### src/rtl/branch_flush_ctrl.sv
// Redirect/flush sequencer: steers the PC to a taken-branch target and squashes the
// wrong-path instructions for FLUSH_DEPTH advancing cycles, freezing while the pipeline stalls.
module branch_flush_ctrl #(
    parameter int unsigned ADDR_W      = 32,
    parameter int unsigned FLUSH_DEPTH = 3,
    parameter int unsigned CNT_W       = 16
) (
    input  logic              clk,
    input  logic              rst_n,
    input  logic              redirect_req,
    input  logic [ADDR_W-1:0] redirect_target,
    input  logic              stall_in,
    output logic              pc_sel,
    output logic [ADDR_W-1:0] pc_target,
    output logic              squash_ifid,
    output logic              squash_idex,
    output logic              kill_wr,
    output logic              busy,
    output logic              misalign_err,
    output logic [CNT_W-1:0]  redirect_cnt
);

    localparam logic [3:0] DepthInit = 4'(FLUSH_DEPTH);

    typedef enum logic [1:0] {
        StIdle,
        StRedir,
        StDrain
    } state_e;

    state_e             state_q, state_d;
    logic [3:0]         cnt_q, cnt_d;
    logic               accept;

    logic               pc_sel_q, pc_sel_d;
    logic               squash_q, squash_d;
    logic               misalign_q, misalign_d;
    logic [ADDR_W-1:0]  pc_target_q, pc_target_d;
    logic [CNT_W-1:0]   redirect_cnt_q, redirect_cnt_d;

    // State, squash counter and all registered outputs.
    always_ff @(posedge clk or negedge rst_n) begin
        if (!rst_n) begin
            state_q        <= StIdle;
            cnt_q          <= '0;
            pc_sel_q       <= 1'b0;
            squash_q       <= 1'b0;
            misalign_q     <= 1'b0;
            pc_target_q    <= '0;
            redirect_cnt_q <= '0;
        end else begin
            state_q        <= state_d;
            cnt_q          <= cnt_d;
            pc_sel_q       <= pc_sel_d;
            squash_q       <= squash_d;
            misalign_q     <= misalign_d;
            pc_target_q    <= pc_target_d;
            redirect_cnt_q <= redirect_cnt_d;
        end
    end

    // Requests while busy come from squashed wrong-path instructions and are dropped.
    always_comb begin
        state_d = state_q;
        cnt_d   = cnt_q;
        accept  = 1'b0;
        unique case (state_q)
            StIdle: begin
                if (redirect_req) begin
                    accept  = 1'b1;
                    cnt_d   = DepthInit;
                    state_d = StRedir;
                end
            end
            StRedir, StDrain: begin
                if (!stall_in) begin
                    cnt_d   = cnt_q - 4'd1;
                    state_d = (cnt_d == 4'd0) ? StIdle : StDrain;
                end
            end
            default: begin
                state_d = StIdle;
                cnt_d   = '0;
            end
        endcase
    end

    // Outputs are computed from the next state so they register alongside it.
    always_comb begin
        pc_sel_d       = (state_d == StRedir);
        squash_d       = (state_d != StIdle);
        misalign_d     = accept && (redirect_target[1:0] != 2'b00);
        pc_target_d    = accept ? redirect_target : pc_target_q;
        redirect_cnt_d = redirect_cnt_q;
        if (accept && (redirect_cnt_q != {CNT_W{1'b1}})) begin
            redirect_cnt_d = redirect_cnt_q + 1'b1;
        end
    end

    assign pc_sel       = pc_sel_q;
    assign pc_target    = pc_target_q;
    assign squash_ifid  = squash_q;
    assign squash_idex  = squash_q;
    assign kill_wr      = squash_q;
    assign busy         = squash_q;
    assign misalign_err = misalign_q;
    assign redirect_cnt = redirect_cnt_q;

endmodule
### config.mk
export PLATFORM = asap7
export DESIGN_NAME = branch_flush_ctrl
export DESIGN_NICKNAME = d
export VERILOG_FILES = /design/src/rtl/branch_flush_ctrl.sv
export SDC_FILE = /design/constraint.sdc
export NUM_CORES = 1
export LEC_CHECK = 0
export ABC_AREA = 0
export ABC_CLOCK_PERIOD_IN_PS = 285
export BUFFER_PORTS_ARGS = -buffer_cell BUFx2_ASAP7_75t_R
export CORE_ASPECT_RATIO = 2
export CORE_MARGIN = 2.5
export CORE_UTILIZATION = 45
export CORNER = BC
export CTS_CLUSTER_SIZE = 24
export DETAILED_ROUTE_END_ITERATION = 16
export PLACE_DENSITY = 0.72
export SYNTH_ARGS = -nofsm -noshare
export SYNTH_HDL_FRONTEND = slang
export SYNTH_SLANG_ARGS = --single-unit
### constraint.sdc
# times in ps, capacitances in fF
create_clock -name clk -period 285 [get_ports clk]
set_input_delay 14.25 -clock clk [delete_from_list [all_inputs] [get_ports clk]]
set_output_delay 14.25 -clock clk [all_outputs]
set_load 1 [all_outputs]
==> flow_metrics.tcl, run 1 <==
set metrics [dict create \
    ant_nets 0 \
    first_pass_iters 3 \
    post-route-drc-count 0 \
    nNetsFinal 483 \
    setup.worst_path.start_class "flip-flop" \
    p_leak_nw 25.22 \
    worst_ir_drop_vdd_v 0.004661 \
    via_per_inst 5.424 \
    cp.required_ps 317 \
    die_w_um 11.59 \
    syn_area_sq_um 39.09 \
    slew_violations 0 \
    arrival_ps 253 \
    clk_latency_ps 44 \
    skew_ps 2.778 \
    rsz0062_at_grt "false" \
    fillers 465 \
    fin_crit_sh_pct 77.59 \
    pre_cts_ws_ps 63.24 \
    drt_iter0_markers 90 \
    row_count 48 \
    grt_pass1_wl_um 1448 \
    setup_slack_ps 63.88 \
    routed-wl-m3_um 485 \
    areaGrowthSynthToFinish_pct 36.52 \
    finalSetupTns_ps 0 \
    cp_max_fo 14 \
    hp-class "primary input to async pin" \
    ys_top_cells_by_area "DFFASRHQNx1 54%, AND2x2 8.1%, AO21x1 7.8%, INVx1 6.7%, XNOR2x2 3.3%" \
    diodes 0 \
    yosysSeqAreaShare_pct 54.31 \
    synth.avg_cell_area_sq_um 0.1448 \
    wl_per_cell_um 1.740 \
    wirelength_um 945 \
    initial_core_util_pct 46.16 \
    cts_sinks 56 \
    finalHoldViolCount 1 \
    cts_tree "done" \
    dr_wl_m4_um 96 \
    die_h_um 18.18 \
    critPathKind "flip-flop to flip-flop" \
    ys_types 27 \
    dieArea_sq_um 210.7 \
    cap_violations 0 \
    synth_top_area_cell "DFFASRHQNx1" \
    yosys_warnings 1 \
    r2r_cells 5 \
    cts-htree-levels 2 \
    cts_root_buffer "BUFx4" \
    finalSetupViolCount 0 \
    synth-main-ff-cell "DFFASRHQNx1" \
    syn_inst 270 \
    grt_max_degree 57 \
    clock_path_buffers 2 \
    m2_length_um 298 \
    core-area_sq_um 84.68 \
    crit_path_end_kind "flip-flop" \
    cts_buffers 5 \
    hpwl_um 739.9 \
    timing.fmax_mhz 4522 \
    worst_pin_slew_ps 198.3 \
    via_count 2945 \
    grt.total_usage_pct 5.394 \
    portBuffers 89 \
    dr.max_layer_used "M5" \
    period_needed_ps 221.1 \
    violations "negative hold slack" \
    synth-seq-cells 56 \
    clk_pin_slew_worst_paths_ps 21 \
    ys_async_sr_fraction_pct 100.0 \
    grt.overflow.total 0 \
    grt_pass1_vias 2816 \
    status "complete, but fails checks" \
    relSlewSlack_pct 38.04 \
    cellPowerDensity_mw_per_mm2 24240 \
    hold_ws_ps -4.276 \
    cts_setup_buffers 0 \
    gp_routability_congestion 0.5348 \
    synth_top_area_share_pct 54.31 \
    io_pins 90 \
    drive_gt1_share_pct 44.74 \
]
## stage by stage
step / instances / cell area (sq um) / util (%) / power, mW
6_report: 543 / 53.36 / 63.02 / 1.294
5_1_grt: 543 / 53.36 / 63.02 / 1.349
4_1_cts: 543 / 53.36 / 63.02 / 1.305
3_5_place_dp: 500 / 50.08 / 59.14 / 1.159
3_3_place_gp: 500 / 50.08 / 59.14 / 1.151
2_1_floorplan: 325 / 41.49 / - / 0.9664
## critical path: stages (launching register included)
cell and delay (ps):
DFFASRHQNx1 79, NAND3x2 12, OR3x2 30, OR4x2 41, OR5x1 36, NAND2x1 9
## metal layers
metal	track usage [%]	vias up
M7	0	-
M6	0	0
M5	2.524	0
M4	2.566	50
M3	11.76	176
M2	9.400	1581
M1	-	1138
## power by group
part | internal (mW) | switching [mW]
combinational | 0.328 | 0.289
sequential | 0.459 | 0.0817
clock | 0.0464 | 0.0899
## synth_stat cells (3+ instances only)
| cell type | n |
|---|---|
| AND3x1 | 7 |
| OR4x1 | 6 |
| OA21x2 | 8 |
| AND2x2 | 36 |
| INVx1 | 60 |
| BUFx2 | 12 |
| OR3x1 | 5 |
| OR2x2 | 4 |
| OAI21x1 | 4 |
| NAND2x1 | 5 |
| XNOR2x2 | 8 |
| DFFASRHQNx1 | 56 |
| OR5x1 | 3 |
| AO21x1 | 35 |
| NOR2x1 | 4 |
## sequential cells by signal, indices dropped and copies added, names as in the netlist
register      cells
pc_target        32
redirect_cnt     16
cnt_q             4
state_q           2
busy              1
misalign_err      1
## cells in the final DEF (no fill, tap or decap)
| cell | n |
|---|---|
| BUFx2 | 125 |
| INVx1 | 60 |
| DFFASRHQNx1 | 56 |
| TIEHIx1 | 56 |
| AND2x2 | 36 |
| AO21x1 | 35 |
| OA21x2 | 8 |
| XNOR2x2 | 8 |
| AND3x1 | 7 |
| OR4x1 | 6 |
| NAND2x1 | 5 |
| OR3x1 | 5 |
| BUFx4 | 5 |
| OR2x2 | 4 |
| NOR2x1 | 4 |
| OAI21x1 | 4 |
| OR5x1 | 3 |
| OR3x2 | 2 |
| AOI21x1 | 2 |
| OA31x2 | 2 |
| AO22x1 | 2 |
| OA211x2 | 2 |
| INVx3 | 2 |
| BUFx3 | 2 |
| NAND3x2 | 1 |
| OR2x4 | 1 |
| OR4x2 | 1 |
| AOI22x1 | 1 |
| AND5x1 | 1 |
| AO31x2 | 1 |
## timing repair
| action | in CTS | in global routing |
|---|---|---|
| hold buffers | 36 | 0 |
| gates resized for setup | 0 | 0 |
| hold endpoints to repair | 35 | 0 |
## cells by family after synthesis
group / count (synthesis) / synth area share [%]
compound gates: 57 / 15.07
xor+xnor: 8 / 3.282
buf+inv: 72 / 8.952
flops: 56 / 54.31
other cells: 1 / 0.1119
simple gates: 76 / 18.28
## final timing paths
kind / from / slack [ps] / to
min: rst_n / -4 / pc_target[15]
max: state_q[0] / 64 / redirect_cnt[15]
max reg2reg: state_q[0] / 64 / redirect_cnt[15]
min in group clk: redirect_target[8] / 4 / pc_target[8]
min reg2reg: redirect_cnt[15] / 40 / redirect_cnt[15]
max in group asynchronous: rst_n / 240 / redirect_cnt[14]
## layout make-up
class,count,area (sq um),share of cell area (%)
clock buffers,5,0.5103,0.9563
clock inverters,2,0.1458,0.2732
inverters,60,2.624,4.918
multi-input cells,141,14.32,26.83
flip-flops and latches,56,21.23,39.78
well taps,96,2.799,5.246
tie cells,56,2.449,4.590
repair buffers,127,9.287,17.40
Power figures use the tool's default switching activity.
==> run 2, diff against run 1 <==
--- a/config.mk
+++ b/config.mk
@@ -5,8 +5,8 @@
 export SDC_FILE = /design/constraint.sdc
 export NUM_CORES = 1
 export LEC_CHECK = 0
-export ABC_AREA = 0
-export ABC_CLOCK_PERIOD_IN_PS = 285
+export ABC_AREA = 1
+export ABC_CLOCK_PERIOD_IN_PS = 230
 export BUFFER_PORTS_ARGS = -buffer_cell BUFx2_ASAP7_75t_R
 export CORE_ASPECT_RATIO = 2
 export CORE_MARGIN = 2.5
@@ -14,7 +14,7 @@
 export CORNER = BC
 export CTS_CLUSTER_SIZE = 24
 export DETAILED_ROUTE_END_ITERATION = 16
-export PLACE_DENSITY = 0.72
+export PLACE_DENSITY = 0.71
 export SYNTH_ARGS = -nofsm -noshare
 export SYNTH_HDL_FRONTEND = slang
 export SYNTH_SLANG_ARGS = --single-unit
==> constraint.sdc (replaced) <==
# times in ps, capacitances in fF
create_clock -name clk -period 230 [get_ports clk]
set_input_delay 11.5 -clock clk [delete_from_list [all_inputs] [get_ports clk]]
set_output_delay 11.5 -clock clk [all_outputs]
set_load 1 [all_outputs]
==> flow_metrics.tcl, run 2 <==
set metrics [dict create \
    status "finished, final reports clean" \
    pre_cts_ws_ps 36.43 \
    die_w_um 11.88 \
    wirelength_um 1018 \
    largest_register_ff_count 32 \
    cts_resized 0 \
    final_cell_mix "167 x BUFx2, 60 x INVx1, 56 x DFFASRHQNx1, 56 x TIEHIx1, 55 x NOR2x1" \
    min_path_cells 4 \
    fin_crit_sh_pct 85.61 \
    setup_slack_ps 33.10 \
    diodes 0 \
    cts_root_buffer "BUFx4" \
    drt_iter0_markers 71 \
    yosysSeqAreaShare_pct 49.83 \
    combPwrFrac_pct 49.9 \
    crit_path_end_kind "flip-flop" \
    placed_cells 543 \
    gp_routability_congestion 0.5289 \
    timing.fmax_mhz 5079 \
    synthSimpleGateAreaFrac_pct 22.83 \
    sequentialPowerShare_pct 39.5 \
    cellPowerDensity_mw_per_mm2 28750 \
    post-route-drc-count 0 \
    r2r_cells 7 \
    cp.required_ps 262 \
    grt_pass1_vias 3282 \
    via_per_inst 5.162 \
    synth-seq-cells 56 \
    worst_pin_slew_ps 172.9 \
    synth-compound-area-share_pct 14.07 \
    via_count 3242 \
    setup.worst_path.start_class "flip-flop" \
    finalSetupTns_ps 0 \
    final_cell_count_no_fill 628 \
    m2_length_um 290 \
    syn_area_sq_um 42.60 \
    rsz0062_at_grt "false" \
    layout_commonest_cell "BUFx2" \
    yosysMostFrequentCell "INVx1" \
    first_pass_iters 3 \
    synth.avg_cell_area_sq_um 0.1379 \
    synth_commonest_cells "60 x INVx1, 56 x DFFASRHQNx1, 55 x NOR2x1" \
    ff2ff_setup_slack_ps 33 \
    areaGrowthSynthToFinish_pct 41.07 \
    die_h_um 18.76 \
    cts_tree "done" \
    p_clk_share_pct 10.6 \
    grt.total_usage_pct 5.599 \
    cp_max_fo 8 \
    syn_inst 309 \
    arrival_ps 229 \
    cts-htree-levels 2 \
    nNetsFinal 563 \
    r2r_start "redirect_cnt[1]" \
    hp-class "primary input to flip-flop" \
    synth_top_area_cell "DFFASRHQNx1" \
    synth_top_area_share_pct 49.83 \
    initial_core_util_pct 46.38 \
    cap_violations 0 \
    internal_power_mw 1.050 \
    postCtsHoldBufs 74 \
    synth-adder-area-share_pct 0 \
    worst_ir_drop_vdd_v 0.007064 \
    dieArea_sq_um 222.9 \
    clock_path_buffers 2 \
    hp-start "redirect_target[21]" \
    grt_pass1_wl_um 1580 \
    critPathKind "flip-flop to flip-flop" \
    worst_r2r_endpoint "redirect_cnt[6]" \
    grt.overflow.total 0 \
    synth-main-ff-cell "DFFASRHQNx1" \
    grt_max_degree 57 \
    dr_wl_m4_um 93 \
    cts_buffers 5 \
    min_to "pc_target[21]" \
    finalSetupViolCount 0 \
    skew_ps 4.005 \
    yosys_warnings 1 \
    io_pins 90 \
    synth_comb_area_leader "simple AND/OR/NAND/NOR gates" \
    clk_pin_slew_worst_paths_ps 23 \
    ant_nets 0 \
    clk_latency_ps 45 \
    synth_xor_area_share_pct 4.141 \
    ys_types 23 \
    hpwl_um 785.8 \
    ys_top_cells_by_area "DFFASRHQNx1 50%, NOR2x1 11%, AO21x1 7.4%, INVx1 6.2%, NAND2x1 5.5%" \
    ys_async_sr_fraction_pct 100.0 \
    portBuffers 89 \
    core-area_sq_um 91.85 \
    row_count 50 \
    p_leak_nw 27.16 \
    routed-wl-m3_um 557 \
    p_sw_share_pct 39.22 \
    wl_per_cell_um 1.621 \
    switchingPower_mw 0.6777 \
    drive_gt1_share_pct 39.02 \
    cts_sinks 56 \
    slew_violations 0 \
    finalHoldViolCount 0 \
    relSlewSlack_pct 45.96 \
    cts_setup_buffers 0 \
    period_needed_ps 196.9 \
]
run 2: changes by cell type in the layout (fill, tap and decap cells not counted), moves of 7 or more:
cell,delta
OA21x2,-7
XOR2x2,+9
NAND2x1,+22
BUFx2,+42
AOI21x1,+9
AND2x2,-28
NOR2x1,+51
run 2: metal layers:
layer,share of wire [%],global-route usage (%),vias up
M4,9.1,2.194,61
M5,7.6,2.357,0
M6,0,0,0
M3,55,13.31,170
M2,28,9.045,1708
M7,0,0,-
M1,-,-,1303
run 2: worst max-delay path, stage by stage, from the launching register on:
cell and delay, ps:
DFFASRHQNx1 58, NOR2x2 22, NAND2x2 20, NOR2x2 13, NAND2x1 19, BUFx3 26
AOI21x1 12, AOI21x1 10
run 2: worst max-delay path by stage:
| stage | end | from | depth (start not counted) | slack, ps |
|---|---|---|---|---|
| 2_1_floorplan | redirect_cnt[5] | redirect_cnt[1] | 7 | 42 |
| 3_3_place_gp | redirect_cnt[6] | redirect_cnt[1] | 7 | 40 |
| 3_5_place_dp | redirect_cnt[6] | redirect_cnt[1] | 7 | 36 |
| 4_1_cts | redirect_cnt[6] | redirect_cnt[1] | 7 | 33 |
| 5_1_grt | redirect_cnt[6] | redirect_cnt[1] | 7 | 26 |
| 6_report | redirect_cnt[6] | redirect_cnt[1] | 7 | 33 |
run 2: cell families after synthesis:
family	after synthesis
buffers and inverters	76
other	1
xor gates and xnor gates	11
AOI/OAI and AO/OA	60
DFF	56
and+or+nand+nor	105
run 2: layout make-up:
type	instances	area (sq um)
clock buffer	6	0.5832
inverter	63	2.829
fill	496	31.76
clock inverter	2	0.1750
tap	100	2.916
timing repair buffer	169	12.42
tie	56	2.449
multi-input combinational	176	17.50
sequential	56	21.23
run 2: per-stage QoR:
stage | hold slack [ps] | cell area, sq um | utilization, % | power [mW]
6_report | 0.9183 | 60.10 | 65.43 | 1.728
3_3_place_gp | 26.33 | 53.73 | 58.49 | 1.501
5_1_grt | -0.001305 | 60.10 | 65.43 | 1.799
3_5_place_dp | 26.61 | 53.73 | 58.49 | 1.510
2_1_floorplan | -5.404 | 45.01 | - | 1.277
4_1_cts | 0.01064 | 59.88 | 65.19 | 1.741
run 2: power groups by stage:
stage	sequential, mW	combinational (mW)	clock, mW
3_5_place_dp	0.694	0.817	0
6_report	0.682	0.863	0.183
3_3_place_gp	0.691	0.809	0
4_1_cts	0.683	0.871	0.187
2_1_floorplan	0.673	0.604	0
5_1_grt	0.694	0.911	0.194
